$ cat src/rtl/timed_flag_write_pkg.sv
// Shared types and helpers for the timed flag writer and its burst flusher.
package timed_flag_write_pkg;

  // Flush FSM encoding: read local memory, capture the word, present it on the databus.
  typedef enum logic [1:0] {
    ST_IDLE = 2'd0,
    ST_READ = 2'd1,
    ST_LOAD = 2'd2,
    ST_SEND = 2'd3
  } flush_state_t;

  // Entries that may be recorded per frame: the requested maximum, clamped to one
  // ping-pong half; zero also means a full half.
  function automatic logic [31:0] calc_limit(input logic [31:0] maximum,
                                             input int unsigned addr_w);
    logic [31:0] half;
    half = 32'(1) << (addr_w - 1);
    if ((maximum == 32'd0) || (maximum > half)) begin
      return half;
    end
    return maximum;
  endfunction

endpackage

$ cat src/rtl/timed_flag_write_if.sv
// Write-burst databus between the timed flag writer and external memory.
interface timed_flag_write_if #(
  parameter int AXI_ADDR_W = 32,
  parameter int AXI_DATA_W = 32,
  parameter int LEN_W      = 8
);

  logic                    databus_ready_0;
  logic                    databus_valid_0;
  logic [AXI_ADDR_W-1:0]   databus_addr_0;
  logic [AXI_DATA_W-1:0]   databus_rdata_0;
  logic [AXI_DATA_W-1:0]   databus_wdata_0;
  logic [AXI_DATA_W/8-1:0] databus_wstrb_0;
  logic [LEN_W-1:0]        databus_len_0;
  logic                    databus_last_0;

  modport master (
    input  databus_ready_0,
    input  databus_rdata_0,
    input  databus_last_0,
    output databus_valid_0,
    output databus_addr_0,
    output databus_wdata_0,
    output databus_wstrb_0,
    output databus_len_0
  );

  modport slave (
    output databus_ready_0,
    output databus_rdata_0,
    output databus_last_0,
    input  databus_valid_0,
    input  databus_addr_0,
    input  databus_wdata_0,
    input  databus_wstrb_0,
    input  databus_len_0
  );

endinterface

$ cat src/rtl/timed_flag_write_flag_burst_flusher.sv
// Streams the previous frame's timestamps out of local memory as one write burst.
//
// state   | meaning
// --------+-----------------------------------------------------------
// IDLE    | no flush in progress; waits for a launch with entries
// READ    | read strobe on port 1 at {flushed half, idx}
// LOAD    | read data arrives (1-cycle latency), captured into wdata
// SEND    | beat valid; addr/len/wdata held until ready
module flag_burst_flusher
  import timed_flag_write_pkg::*;
#(
  parameter int ADDR_W     = 16,
  parameter int AXI_DATA_W = 32,
  parameter int LEN_W      = 8
) (
  input  logic                  clk,
  input  logic                  rst,
  input  logic                  start,
  input  logic                  disabled,
  input  logic [31:0]           flush_count,
  input  logic                  ping_pong,
  input  logic [AXI_DATA_W-1:0] rd_data,
  input  logic                  ready,
  input  logic                  last,
  output logic                  valid,
  output logic [AXI_DATA_W-1:0] wdata,
  output logic [LEN_W-1:0]      len,
  output logic [ADDR_W-1:0]     rd_addr,
  output logic                  rd_en,
  output logic                  busy
);

  flush_state_t state, state_nxt;

  logic [31:0]           idx;
  logic [31:0]           last_idx;
  logic [LEN_W-1:0]      len_q;
  logic [AXI_DATA_W-1:0] wdata_q;
  logic                  rd_half;

  logic go;
  logic beat_done;
  logic final_beat;

  assign go         = start && (flush_count != 32'd0) && !disabled;
  assign beat_done  = (state == ST_SEND) && ready;
  assign final_beat = last || (idx == last_idx);

  // State register; an async reset abandons any burst immediately.
  always_ff @(posedge clk or posedge rst) begin
    if (rst) begin
      state <= ST_IDLE;
    end else begin
      state <= state_nxt;
    end
  end

  // Next-state logic: one beat per READ/LOAD/SEND round trip.
  always_comb begin
    state_nxt = state;
    unique case (state)
      ST_IDLE: if (go) state_nxt = ST_READ;
      ST_READ: state_nxt = ST_LOAD;
      ST_LOAD: state_nxt = ST_SEND;
      ST_SEND: if (ready) state_nxt = final_beat ? ST_IDLE : ST_READ;
      default: state_nxt = ST_IDLE;
    endcase
  end

  // Output decode from the current state.
  always_comb begin
    valid = (state == ST_SEND);
    rd_en = (state == ST_READ);
    busy  = (state != ST_IDLE);
  end

  // Burst bookkeeping. The half and length are latched at launch so a run arriving
  // mid-flush cannot redirect or resize the burst already under way.
  always_ff @(posedge clk or posedge rst) begin
    if (rst) begin
      idx      <= '0;
      last_idx <= '0;
      len_q    <= '0;
      wdata_q  <= '0;
      rd_half  <= 1'b0;
    end else begin
      if ((state == ST_IDLE) && go) begin
        idx      <= '0;
        last_idx <= flush_count - 32'd1;
        len_q    <= LEN_W'(flush_count - 32'd1);
        rd_half  <= ~ping_pong;
      end
      if (state == ST_LOAD) begin
        wdata_q <= rd_data;
      end
      if (beat_done) begin
        idx <= final_beat ? 32'd0 : idx + 32'd1;
      end
    end
  end

  assign wdata   = wdata_q;
  assign len     = len_q;
  assign rd_addr = {rd_half, idx[ADDR_W-2:0]};

endmodule

$ cat src/rtl/timed_flag_write.sv
// Timestamps flag events into one ping-pong half per frame and flushes the
// previous frame's half to external memory as a single write burst.
module timed_flag_write
  import timed_flag_write_pkg::*;
#(
  parameter int ADDR_W     = 16,
  parameter int AXI_ADDR_W = 32,
  parameter int AXI_DATA_W = 32,
  parameter int LEN_W      = 8
) (
  input  logic                  clk,
  input  logic                  rst,
  input  logic                  running,
  input  logic                  run,
  output logic                  done,
  timed_flag_write_if.master    bus,
  output logic [ADDR_W-1:0]     ext_dp_addr_0_port_0,
  output logic [AXI_DATA_W-1:0] ext_dp_out_0_port_0,
  input  logic [AXI_DATA_W-1:0] ext_dp_in_0_port_0,
  output logic                  ext_dp_enable_0_port_0,
  output logic                  ext_dp_write_0_port_0,
  output logic [ADDR_W-1:0]     ext_dp_addr_0_port_1,
  output logic [AXI_DATA_W-1:0] ext_dp_out_0_port_1,
  input  logic [AXI_DATA_W-1:0] ext_dp_in_0_port_1,
  output logic                  ext_dp_enable_0_port_1,
  output logic                  ext_dp_write_0_port_1,
  input  logic [AXI_ADDR_W-1:0] ext_addr,
  input  logic [31:0]           maximum,
  input  logic                  disabled,
  input  logic [31:0]           delay0,
  input  logic [31:0]           in0,
  output logic [31:0]           out0,
  output logic                  overflow
);

  // Largest burst the len field can describe.
  localparam logic [31:0] BURST_MAX = 32'(1) << LEN_W;

  logic                  ping_pong;
  logic [31:0]           delay;
  logic [31:0]           cycle;
  logic [31:0]           count;
  logic [31:0]           prev_count;
  logic [AXI_ADDR_W-1:0] base_addr;
  logic                  launch_req;

  logic [31:0] limit;
  logic [31:0] flush_count;
  logic        rec;
  logic        rec_ok;
  logic        rec_drop;
  logic        busy;
  logic        valid;
  logic        launch_trunc;
  logic        unused_inputs;

  assign limit        = calc_limit(maximum, ADDR_W);
  assign flush_count  = (prev_count > BURST_MAX) ? BURST_MAX : prev_count;
  assign rec          = running && (delay == 32'd0) && !disabled && (in0 != 32'd0);
  assign rec_ok       = rec && (count < limit);
  assign rec_drop     = rec && !rec_ok;
  assign launch_trunc = launch_req && !disabled && (prev_count > BURST_MAX);

  // Frame timing, recording and frame hand-off. A run while a flush is busy loses
  // the finished frame: its count and destination are not handed to the flusher.
  always_ff @(posedge clk or posedge rst) begin
    if (rst) begin
      ping_pong  <= 1'b0;
      delay      <= '0;
      cycle      <= '0;
      count      <= '0;
      prev_count <= '0;
      base_addr  <= '0;
      launch_req <= 1'b0;
      overflow   <= 1'b0;
    end else begin
      launch_req <= run && !busy;
      if (run) begin
        ping_pong <= ~ping_pong;
        delay     <= delay0;
        cycle     <= '0;
        count     <= '0;
        if (!busy) begin
          prev_count <= count;
          base_addr  <= ext_addr;
        end else begin
          overflow <= 1'b1;
        end
      end else if (running) begin
        if (delay != 32'd0) begin
          delay <= delay - 32'd1;
        end else begin
          cycle <= cycle + 32'd1;
          if (rec_ok) begin
            count <= count + 32'd1;
          end
        end
      end
      if (rec_drop || launch_trunc) begin
        overflow <= 1'b1;
      end
    end
  end

  flag_burst_flusher #(
    .ADDR_W     (ADDR_W),
    .AXI_DATA_W (AXI_DATA_W),
    .LEN_W      (LEN_W)
  ) u_flusher (
    .clk         (clk),
    .rst         (rst),
    .start       (launch_req),
    .disabled    (disabled),
    .flush_count (flush_count),
    .ping_pong   (ping_pong),
    .rd_data     (ext_dp_in_0_port_1),
    .ready       (bus.databus_ready_0),
    .last        (bus.databus_last_0),
    .valid       (valid),
    .wdata       (bus.databus_wdata_0),
    .len         (bus.databus_len_0),
    .rd_addr     (ext_dp_addr_0_port_1),
    .rd_en       (ext_dp_enable_0_port_1),
    .busy        (busy)
  );

  assign bus.databus_valid_0 = valid;
  assign bus.databus_addr_0  = base_addr;
  assign bus.databus_wstrb_0 = valid ? '1 : '0;

  assign ext_dp_addr_0_port_0   = {ping_pong, count[ADDR_W-2:0]};
  assign ext_dp_out_0_port_0    = AXI_DATA_W'(cycle);
  assign ext_dp_enable_0_port_0 = rec_ok;
  assign ext_dp_write_0_port_0  = 1'b1;
  assign ext_dp_out_0_port_1    = '0;
  assign ext_dp_write_0_port_1  = 1'b0;

  assign out0 = count;
  assign done = (!running || disabled || !busy) && !valid;

  assign unused_inputs = ^{ext_dp_in_0_port_0, bus.databus_rdata_0};

endmodule

$ cat src/flat_wrapper.sv
// flat-port wrapper written by rule: the top's interface ports become plain ports
module timed_flag_write_flat import timed_flag_write_pkg::*;
#(
  parameter int ADDR_W     = 16,
  parameter int AXI_ADDR_W = 32,
  parameter int AXI_DATA_W = 32,
  parameter int LEN_W      = 8
)
  (clk, rst, running, run, done, ext_dp_addr_0_port_0, ext_dp_out_0_port_0, ext_dp_in_0_port_0, ext_dp_enable_0_port_0, ext_dp_write_0_port_0, ext_dp_addr_0_port_1, ext_dp_out_0_port_1, ext_dp_in_0_port_1, ext_dp_enable_0_port_1, ext_dp_write_0_port_1, ext_addr, maximum, disabled, delay0, in0, out0, overflow, bus_databus_ready_0, bus_databus_rdata_0, bus_databus_last_0, bus_databus_valid_0, bus_databus_addr_0, bus_databus_wdata_0, bus_databus_wstrb_0, bus_databus_len_0);
  timed_flag_write_if #(.AXI_ADDR_W(AXI_ADDR_W), .AXI_DATA_W(AXI_DATA_W), .LEN_W(LEN_W)) bus_i ();
  input  logic clk;
  input  logic rst;
  input  logic running;
  input  logic run;
  output logic done;
  output logic [ADDR_W-1:0] ext_dp_addr_0_port_0;
  output logic [AXI_DATA_W-1:0] ext_dp_out_0_port_0;
  input  logic [AXI_DATA_W-1:0] ext_dp_in_0_port_0;
  output logic ext_dp_enable_0_port_0;
  output logic ext_dp_write_0_port_0;
  output logic [ADDR_W-1:0] ext_dp_addr_0_port_1;
  output logic [AXI_DATA_W-1:0] ext_dp_out_0_port_1;
  input  logic [AXI_DATA_W-1:0] ext_dp_in_0_port_1;
  output logic ext_dp_enable_0_port_1;
  output logic ext_dp_write_0_port_1;
  input  logic [AXI_ADDR_W-1:0] ext_addr;
  input  logic [31:0] maximum;
  input  logic disabled;
  input  logic [31:0] delay0;
  input  logic [31:0] in0;
  output logic [31:0] out0;
  output logic overflow;
  input wire logic [$bits(bus_i.databus_ready_0)-1:0] bus_databus_ready_0;
  input wire logic [$bits(bus_i.databus_rdata_0)-1:0] bus_databus_rdata_0;
  input wire logic [$bits(bus_i.databus_last_0)-1:0] bus_databus_last_0;
  output wire logic [$bits(bus_i.databus_valid_0)-1:0] bus_databus_valid_0;
  output wire logic [$bits(bus_i.databus_addr_0)-1:0] bus_databus_addr_0;
  output wire logic [$bits(bus_i.databus_wdata_0)-1:0] bus_databus_wdata_0;
  output wire logic [$bits(bus_i.databus_wstrb_0)-1:0] bus_databus_wstrb_0;
  output wire logic [$bits(bus_i.databus_len_0)-1:0] bus_databus_len_0;
  assign bus_i.databus_ready_0 = bus_databus_ready_0;
  assign bus_i.databus_rdata_0 = bus_databus_rdata_0;
  assign bus_i.databus_last_0 = bus_databus_last_0;
  assign bus_databus_valid_0 = bus_i.databus_valid_0;
  assign bus_databus_addr_0 = bus_i.databus_addr_0;
  assign bus_databus_wdata_0 = bus_i.databus_wdata_0;
  assign bus_databus_wstrb_0 = bus_i.databus_wstrb_0;
  assign bus_databus_len_0 = bus_i.databus_len_0;
  timed_flag_write #(.ADDR_W(ADDR_W), .AXI_ADDR_W(AXI_ADDR_W), .AXI_DATA_W(AXI_DATA_W), .LEN_W(LEN_W)) u_core (.clk(clk), .rst(rst), .running(running), .run(run), .done(done), .bus(bus_i), .ext_dp_addr_0_port_0(ext_dp_addr_0_port_0), .ext_dp_out_0_port_0(ext_dp_out_0_port_0), .ext_dp_in_0_port_0(ext_dp_in_0_port_0), .ext_dp_enable_0_port_0(ext_dp_enable_0_port_0), .ext_dp_write_0_port_0(ext_dp_write_0_port_0), .ext_dp_addr_0_port_1(ext_dp_addr_0_port_1), .ext_dp_out_0_port_1(ext_dp_out_0_port_1), .ext_dp_in_0_port_1(ext_dp_in_0_port_1), .ext_dp_enable_0_port_1(ext_dp_enable_0_port_1), .ext_dp_write_0_port_1(ext_dp_write_0_port_1), .ext_addr(ext_addr), .maximum(maximum), .disabled(disabled), .delay0(delay0), .in0(in0), .out0(out0), .overflow(overflow));
endmodule
$ cat config.mk
export PLATFORM = asap7
export DESIGN_NAME = timed_flag_write_flat
export DESIGN_NICKNAME = d
export VERILOG_FILES = /design/src/rtl/timed_flag_write_pkg.sv /design/src/rtl/timed_flag_write_if.sv /design/src/rtl/timed_flag_write_flag_burst_flusher.sv /design/src/rtl/timed_flag_write.sv /design/src/flat_wrapper.sv
export SDC_FILE = /design/constraint.sdc
export NUM_CORES = 1
export LEC_CHECK = 0
export ABC_CLOCK_PERIOD_IN_PS = 1480
export BUFFER_PORTS_ARGS = -buffer_cell BUFx2_ASAP7_75t_R
export CAP_MARGIN = 0
export CORE_AREA = 1 1 23.6 18.2
export CORNER = BC
export CTS_CLUSTER_SIZE = 24
export DETAILED_ROUTE_END_ITERATION = 16
export DIE_AREA = 0 0 24.6 19.2
export PLACE_DENSITY_LB_ADDON = 0.3
export RECOVER_POWER = 100
export SETUP_SLACK_MARGIN = 15.0
export SYNTH_ARGS = -nofsm -noshare
export SYNTH_HDL_FRONTEND = slang
export SYNTH_SLANG_ARGS = --single-unit
export TNS_END_PERCENT = 100
$ cat constraint.sdc
# times in ps, capacitances in fF
create_clock -name clk -period 1480 [get_ports clk]
set_input_delay 148 -clock clk [delete_from_list [all_inputs] [get_ports clk]]
set_output_delay 148 -clock clk [all_outputs]
set_load 0.5 [all_outputs]
==> impl_metrics.tcl, run 1 <==
set metrics [dict create \
    ant_nets 0 \
    die_width_um 24.60 \
    dr_total_vias 13870 \
    cp-start-kind "primary input" \
    net-switching-power_mw 0.2497 \
    rsz0062_at_grt "no" \
    synth.distinct_cells 38 \
    arrival_ps 708 \
    synth_area_leader_cell "DFFASRHQNx1" \
    final_cells 1971 \
    cts_tree "done" \
    antennaDiodeCount 0 \
    pre_cts_slack_ps 955.8 \
    grt_max_degree 128 \
    clock_latency_ps 65 \
    status "complete, but fails checks" \
    fin_skew_ps 7.825 \
    place_congestion 0.5680 \
    endpoint_kind "flop" \
    fp.coreArea_um2 384.0 \
    seq_power_share_pct 40.0 \
    p_per_area_mw_per_mm2 3604 \
    dr.max_layer_used "M5" \
    yosys.area.top_type_share_pct 47.75 \
    required_ps 1524 \
    final_area_um2 226.4 \
    dpl.cell_count 1950 \
    synthTopCellsByArea "DFFASRHQNx1 (48%), OA21x2 (5.9%), BUFx2 (5.1%), XNOR2x2 (4.9%), AO21x1 (4.1%)" \
    fin_crit_ps 663.8 \
    ir_drop_mv 1.569 \
    setup_ws_ps 816.2 \
    syn_area_per_cell_um2 0.1417 \
    worstMarginPinSlew_ps 443.6 \
    r2r_cells 4 \
    hp-class "flop to flop" \
    wl_m4_um 494 \
    final_hold_viol_count 0 \
    setup_viol 0 \
    slew_violations 327 \
    grt_pass1_vias 12750 \
    start_util_pct 49.42 \
    fmax_ghz 1.506 \
    final_cell_mix "BUFx2 (348), TIEHIx1 (240), DFFASRHQNx1 (239)" \
    groute.usage.overall_pct 10.38 \
    rows 63 \
    synth-warning-count 1 \
    fin_nets 2071 \
    root_buffer "BUFx8" \
    ys.flop_type "DFFASRHQNx1" \
    first_iter_violations 369 \
    cts_resized 0 \
    m2_length_um 1572 \
    cts_sinks 239 \
    drive_gt1_share_pct 38.64 \
    routed_wl_um 4216 \
    fin_crit_sh_pct 44.85 \
    setup_tns_ps 0 \
    die_y_um 19.20 \
    overflow 0 \
    cts_buffers 14 \
    ys_seq_area_share_pct 47.75 \
    hold_depth 1 \
    postCtsSetupRepairBufs 0 \
    io_pins 442 \
    clk_path_buf_depth 3 \
    nFillCells 2075 \
    synth_seq_cells 239 \
    grt_pass1_wl_um 6455 \
    clkTransAtPathRegs_ps 13 \
    swShare_pct 30.61 \
    p_int_mw 0.5659 \
    cts_hold_buffers 0 \
    criticalPathCategory "primary input to flop" \
    htreeDepth 1 \
    routed_via_density 7.037 \
    relSlewSlack_pct -38.61 \
    post_drt_wl_per_cell_um 2.139 \
    combPwrFrac_pct 37.1 \
    crit_fanout 94 \
    violations "capacitance limit, slew limit" \
    synth-async-reset-ratio_pct 100.0 \
    clkPwrFrac_pct 22.9 \
    total_power_mw 0.8157 \
    leakagePower_nw 115.8 \
    final_common_cell "BUFx2" \
    maxCapViolCount 3 \
    dieArea_um2 472.3 \
    drcViolationCount 0 \
    final_util_pct 58.95 \
    whs_ps 41.37 \
    io_buffer_count 343 \
    synthCells 1339 \
    synth_area_um2 189.7 \
    dr.pass1.iters 4 \
    post_dp_cell_area_um2 221.1 \
    detailroute.wirelength.m3_um 1899 \
    areaGrowthSynthToFinish_pct 19.29 \
    dp_hpwl_um 3167 \
]
[area by class of cell]
type / instances / area, um^2 / share of cell area [%]
clock buffer: 21 / 5.497 / 2.428
inverter: 172 / 7.538 / 3.330
multi-input combinational: 793 / 81.81 / 36.14
sequential: 239 / 90.60 / 40.03
tap: 126 / 3.674 / 1.623
tie: 273 / 11.94 / 5.275
timing repair buffer: 347 / 25.30 / 11.18
[per-layer routing]
layer	GRT usage, %	vias to the layer above
M7	0	-
M5	3.281	0
M6	0	0
M4	3.434	270
M1	-	5080
M3	19.54	990
M2	25.03	7529
[power groups by stage]
stage	clock (mW)	sequential (mW)	combinational [mW]
after floorplan	0	0.323	0.246
after global placement	0	0.329	0.298
after detailed placement	0	0.330	0.301
after CTS	0.189	0.326	0.302
after global routing	0.195	0.329	0.317
final	0.187	0.326	0.303
[path summary, 6_finish.rpt]
path	from	to	slack, ps
max	run	u_core.bus.databus_addr_0[20]	816
min reg2reg	u_core.out0[31]	u_core.out0[31]	41
min in group asynchronous	rst	u_core.u_flusher.wdata[6]	157
min	u_core.out0[31]	u_core.out0[31]	41
max reg2reg	u_core.u_flusher.state[0]	u_core.bus.databus_addr_0[20]	1083
max in group asynchronous	rst	u_core.out0[9]	1047
[cell usage after synthesis, types with 8 or more instances]
master	instances
OA21x2	109
BUFx2	133
AND5x1	11
OR2x2	53
OA211x2	14
XOR2x2	15
XNOR2x2	58
OR3x1	22
AND4x1	30
OR5x1	13
NAND2x1	71
AND3x1	78
INVx1	171
OAI21x1	23
AND2x2	74
NOR2x1	43
AOI21x1	10
OR4x1	28
DFFASRHQNx1	239
AOI22x1	8
AO21x1	90
[kinds of logic (layout without fill, tap and decap cells)]
family | Yosys count | count (layout) | synth area share (%)
AND/OR/NAND/NOR | 446 | 446 | 21.94
AO/OA/AOI/OAI | 272 | 272 | 14.88
adder cells (fa/ha/maj) | 2 | 2 | 0.1383
flip-flops | 239 | 239 | 47.75
XOR/XNOR | 73 | 73 | 6.170
other | 2 | 273 | 0.04610
buffers and inverters | 305 | 540 | 9.083
[registers in the layout (all words and copies together), names as in the netlist, 2 cells and up]
register and count:
u_core.u_flusher.last_idx 9, u_core.ext_dp_out_0_port_0 32, u_core.prev_count 32, u_core.delay 32, u_core.u_flusher.wdata 32, u_core.u_flusher.state 2, u_core.bus.databus_addr_0 32, u_core.out0 32
u_core.u_flusher.idx 32
[worst max-delay path: stages]
cell	delay [ps]
BUFx2	11
BUFx2	63
INVx1	216
OR2x2	51
BUFx2	97
OA21x2	41
Power figures use the tool's default switching activity.
==> run 2: changes to the inputs <==
ABC_AREA = 1   (was not set)
ABC_CLOCK_PERIOD_IN_PS = 600   (was 1480)
CORE_AREA = 1 1 25.4 19.6   (was 1 1 23.6 18.2)
DIE_AREA = 0 0 26.4 20.6   (was 0 0 24.6 19.2)
clock period = 600 ps   (was 1480 ps; I/O delays follow)
==> impl_metrics.tcl, run 2 <==
set metrics [dict create \
    status "complete, but fails checks" \
    violations "slew limit" \
    die_width_um 26.40 \
    clock_latency_ps 65 \
    rsz0062_at_grt "no" \
    ir_drop_mv 3.367 \
    worstMarginPinSlew_ps 328.1 \
    dr.pass1.iters 4 \
    io_pins 442 \
    clk_path_buf_depth 3 \
    hold_depth 3 \
    ys_top_cells_by_count "NOR2x1 (248), INVx1 (241), DFFASRHQNx1 (239)" \
    synth-warning-count 1 \
    required_ps 646 \
    fin_skew_ps 7.190 \
    fin_crit_ps 449.9 \
    ys.flop_type "DFFASRHQNx1" \
    p_int_mw 1.290 \
    groute.usage.overall_pct 10.55 \
    fin_crit_sh_pct 74.99 \
    fp.coreArea_um2 447.1 \
    leakagePower_nw 122.5 \
    total_power_mw 2.033 \
    place_congestion 0.5898 \
    start_util_pct 48.48 \
    min-delay-start "delay0[29]" \
    routed_wl_um 4920 \
    final_hold_viol_count 0 \
    cts_sinks 239 \
    relSlewSlack_pct -2.519 \
    yosys.area.top_type_share_pct 41.80 \
    setup_viol 0 \
    synth.distinct_cells 44 \
    overflow 0 \
    yosysMostFrequentCell "NOR2x1" \
    grt_max_degree 113 \
    hold_end "u_core.delay[29]" \
    synth-async-reset-ratio_pct 100.0 \
    maxCapViolCount 0 \
    cp-start-kind "flop" \
    combPwrFrac_pct 40.0 \
    synth_area_leader_cell "DFFASRHQNx1" \
    dieArea_um2 543.8 \
    syn_area_per_cell_um2 0.1318 \
    root_buffer "BUFx8" \
    synth_seq_cells 239 \
    slew_violations 21 \
    clkPwrFrac_pct 23.2 \
    net-switching-power_mw 0.7436 \
    drive_gt1_share_pct 24.49 \
    drcViolationCount 0 \
    seq_power_share_pct 36.8 \
    arrival_ps 496 \
    postCtsSetupRepairBufs 0 \
    ant_nets 0 \
    final_cell_mix "BUFx2 (356), NOR2x1 (249), INVx1 (242)" \
    dr_total_vias 16170 \
    antennaDiodeCount 0 \
    dp_hpwl_um 3771 \
    crit_fanout 32 \
    r2r-start "u_core.prev_count[0]" \
    clkTransAtPathRegs_ps 18 \
    regArea_um2 90.60 \
    grt_pass1_wl_um 7551 \
    synthTopCellsByArea "DFFASRHQNx1 (42%), NOR2x1 (10%), AO21x1 (6.4%), INVx1 (4.9%), OAI21x1 (4.4%)" \
    hp-class "primary input to flop" \
    fin_nets 2379 \
    post_drt_wl_per_cell_um 2.147 \
    r2r-end "u_core.u_flusher.idx[10]" \
    r2r_cells 9 \
    nFillCells 2423 \
    p_per_area_mw_per_mm2 8050 \
    swShare_pct 36.57 \
    rows 68 \
    io_buffer_count 343 \
    final_common_cell "BUFx2" \
    htreeDepth 1 \
    ys_seq_area_share_pct 41.80 \
    areaGrowthSynthToFinish_pct 16.54 \
    routed_via_density 7.056 \
    cts_hold_buffers 0 \
    first_iter_violations 421 \
    cts_tree "done" \
    fmax_ghz 2.222 \
    cts_buffers 15 \
    synthCells 1645 \
    criticalPathCategory "flop to flop" \
    multi_input_area_um2 103.9 \
    r2r_slack_ps 150 \
    grt_pass1_vias 14540 \
    cts_resized 0 \
    setup_tns_ps 0 \
    die_y_um 20.60 \
    synth_area_um2 216.8 \
    endpoint_kind "flop" \
]
## run 2: cell count changes after synthesis, sizes merged, moves of 17 or more
cell	delta
XNOR2	-47
OR3	-18
NAND3	+24
AO21	+83
NAND2	+44
INV	+70
XOR2	+21
AND2	-24
NOR2	+208
OR2	-52
AOI21	+43
OA21	-88
OAI21	+59
OR4	-17
## run 2: worst max-delay path, cell delays in order, from the launching register on
cell and delay (ps):
DFFASRHQNx1 55, AND2x2 27, AND3x1 21, AO21x1 21, NAND2x1 28, AO21x1 28
AOI21x1 18, NAND2x1 61, NAND2x1 113, OAI21x1 29
## run 2: worst max path at each step
stage / from / to / slack, ps / depth (start not counted)
5_1_grt: u_core.delay[0] / u_core.delay[22] / 135 / 11
3_3_place_gp: run / u_core.delay[22] / 214 / 5
3_5_place_dp: run / u_core.delay[22] / 213 / 5
2_1_floorplan: rst / u_core.bus.databus_addr_0[0] / 86 / 1
4_1_cts: u_core.delay[5] / ext_dp_enable_0_port_0 / 200 / 10
6_report: u_core.prev_count[0] / u_core.u_flusher.idx[10] / 150 / 9
## run 2: layout make-up
cell class / instances / share of cell area (%)
Multi-Input combinational cell: 1024 / 41.12
Clock inverter: 3 / 0.2078
Tap cell: 136 / 1.570
Tie cell: 273 / 4.727
Timing Repair Buffer: 353 / 10.19
Inverter: 242 / 4.190
Sequential cell: 239 / 35.87
Clock buffer: 22 / 2.124
## run 2: kinds of logic (layout without fill, tap and decap cells)
family | after synthesis | count (layout) | synth area share, %
AO/OA/AOI/OAI | 352 | 352 | 16.90
XOR/XNOR | 47 | 47 | 3.478
adder cells (fa/ha/maj) | 2 | 2 | 0.1211
buffers and inverters | 380 | 620 | 9.901
flip-flops | 239 | 239 | 41.80
other | 2 | 273 | 0.04036
AND/OR/NAND/NOR | 623 | 623 | 27.77
## run 2: power groups by stage
stage / registers [mW] / logic (mW) / clock network [mW]
3_5_place_dp: 0.759 / 0.817 / 0
5_1_grt: 0.756 / 0.853 / 0.495
6_report: 0.748 / 0.813 / 0.473
4_1_cts: 0.749 / 0.820 / 0.479
2_1_floorplan: 0.745 / 0.656 / 0
3_3_place_gp: 0.758 / 0.809 / 0
## run 2: layer usage
metal	wire [um]	GRT usage (%)
M2	1806	25.31
M3	2298	20.37
M4	491	2.369
M5	322	3.915
M6	1	0
M7	0	0
## run 2: per-stage QoR
step | utilization, % | worst slack, ps | hold WS, ps | area [um^2] | instances
3_5_place_dp | 55.52 | 212.7 | 40.21 | 248.3 | 2267
6_report | 56.50 | 150.1 | 5.823 | 252.6 | 2292
2_1_floorplan | - | 85.81 | 38.03 | 228.6 | 1916
4_1_cts | 56.84 | 199.8 | 4.564 | 254.2 | 2292
5_1_grt | 56.50 | 135.1 | 2.857 | 252.6 | 2292
3_3_place_gp | 55.38 | 213.8 | 39.15 | 247.6 | 2265
==> run 3: changes to the inputs <==
ABC_AREA = 0   (was 1)
ABC_CLOCK_PERIOD_IN_PS = 433   (was 600)
CORE_AREA = 1 1 23.6 18.2   (was 1 1 25.4 19.6)
DIE_AREA = 0 0 24.6 19.2   (was 0 0 26.4 20.6)
clock period = 433 ps   (was 600 ps; I/O delays follow)
==> impl_metrics.tcl, run 3 (synthesis gave the netlist of run 1 again) <==
set metrics [dict create \
    rsz0062_at_grt "no" \
    pre_cts_slack_ps 97.45 \
    status "complete, but fails checks" \
    setup_tns_ps 0 \
    grt_max_degree 135 \
    p_int_mw 1.926 \
    fin_crit_ps 352.9 \
    r2r_cells 8 \
    post_drt_wl_per_cell_um 2.074 \
    final_cells 2063 \
    arrival_ps 310 \
    hp-class "primary input to flop" \
    areaGrowthSynthToFinish_pct 22.71 \
    nFillCells 1998 \
    final_hold_viol_count 0 \
    root_buffer "BUFx8" \
    dp_hpwl_um 3173 \
    crit_path_end "ext_dp_enable_0_port_0" \
    dr.pass1.iters 4 \
    clock_latency_ps 66 \
    ir_drop_mv 5.521 \
    first_iter_violations 286 \
    clkPwrFrac_pct 22.4 \
    p_per_area_mw_per_mm2 12000 \
    clk_path_buf_depth 3 \
    crit_fanout 7 \
    ant_nets 0 \
    crit_path_start "u_core.out0[10]" \
    multi_input_area_um2 81.79 \
    r2r-end "u_core.u_flusher.idx[30]" \
    slew_violations 135 \
    swShare_pct 31.06 \
    whs_ps 2.210 \
    r2r_slack_ps 83 \
    grt_pass1_wl_um 6624 \
    worstMarginPinSlew_ps 482.3 \
    drcViolationCount 0 \
    dieArea_um2 472.3 \
    setup_ws_ps 80.09 \
    violations "capacitance limit, slew limit" \
    required_ps 390 \
    net-switching-power_mw 0.8676 \
    htreeDepth 1 \
    leakagePower_nw 119.6 \
    cts_resized 0 \
    regArea_um2 90.60 \
    relSlewSlack_pct -50.71 \
    rows 63 \
    r2r-start "u_core.u_flusher.idx[0]" \
    io_pins 442 \
    place_congestion 0.5607 \
    drive_gt1_share_pct 41.61 \
    cts_buffers 14 \
    dr_total_vias 14160 \
    clkTransAtPathRegs_ps 17 \
    fin_crit_sh_pct 81.50 \
    io_buffer_count 343 \
    die_y_um 19.20 \
    overflow 0 \
    seq_power_share_pct 39.4 \
    cp-start-kind "flop" \
    maxCapViolCount 1 \
    die_width_um 24.60 \
    fmax_ghz 2.834 \
    start_util_pct 49.42 \
    endpoint_kind "output pin" \
    fp.coreArea_um2 384.0 \
    routed_via_density 6.861 \
    criticalPathCategory "flop to output pin" \
    groute.usage.overall_pct 10.59 \
    cts_tree "done" \
    fin_nets 2160 \
    fin_skew_ps 8.880 \
    routed_wl_um 4278 \
    setup_viol 0 \
    combPwrFrac_pct 38.2 \
    final_common_cell "BUFx2" \
    dpl.cell_count 1954 \
    antennaDiodeCount 0 \
    final_cell_mix "BUFx2 (437), TIEHIx1 (240), DFFASRHQNx1 (239)" \
    grt_pass1_vias 13240 \
    cts_sinks 239 \
]
## run 3: cell count changes in the layout (fill, tap and decap cells not counted), sizes merged, moves of 24 or more
cell,before,now
AND2,51,75
AO21,173,90
AOI21,53,10
BUF,375,457
INV,244,175
NAND2,115,71
NAND3,28,4
NOR2,251,43
OA21,21,109
OAI21,82,23
OR2,2,54
XNOR2,11,58
## run 3: timing repair
action	in CTS	in global routing
setup buffers	0	0
endpoints found under the setup margin	0	0
hold endpoints to repair	79	4
hold buffers	81	4
## run 3: layer usage
metal	track usage [%]	share of wire [%]	wire length [um]	vias up
M6	0	0	0	0
M7	0	0	0	-
M3	20.44	46	1965	977
M5	3.194	5.9	254	0
M2	24.93	36	1555	7647
M1	-	-	-	5261
M4	3.750	12	504	270
## run 3: cell type report
type                       count  area share (%)
clock buffer                  21           2.223
timing repair buffer         436           13.66
multi-input combinational    793           35.13
tap                          126           1.578
sequential                   239           38.91
inverter                     172           3.250
clock inverter                 3          0.1127
tie                          273           5.129
## run 3: critical path, stage by stage, from the launching register on
cell	delay (ps)
DFFASRHQNx1	60
OA222x2	33
OA211x2	26
OA211x2	27
OR3x1	20
AO22x1	24
OA211x2	34
BUFx2	19
## run 3: how the worst min path moves through the flow
stage                                    from                            end  slack, ps  cells past startpoint
after CTS                 bus_databus_ready_0      u_core.u_flusher.state[1]       0.04                      3
after global routing             ext_addr[18]  u_core.bus.databus_addr_0[18]       0.04                      3
final                            ext_addr[18]  u_core.bus.databus_addr_0[18]          2                      3
after detailed placement      u_core.out0[31]                u_core.out0[31]         42                      1
after floorplan               u_core.out0[31]                u_core.out0[31]         39                      1
after global placement        u_core.out0[31]                u_core.out0[31]         40                      1
## run 3: power groups by stage
| stage | registers (mW) | clock network [mW] | logic [mW] |
|---|---|---|---|
| after global placement | 1.11 | 0 | 1.03 |
| after floorplan | 1.10 | 0 | 0.840 |
| after global routing | 1.11 | 0.652 | 1.11 |
| after CTS | 1.10 | 0.633 | 1.06 |
| after detailed placement | 1.12 | 0 | 1.04 |
| final | 1.10 | 0.625 | 1.07 |
## run 3: through the flow
step	instance area, um^2	total power, mW	util, %
global placement	221.5	2.144	57.68
global route	232.8	2.879	60.64
detailed placement	221.5	2.156	57.68
finish	232.8	2.794	60.64
floorplan	201.6	1.936	-
CTS	232.8	2.794	60.64
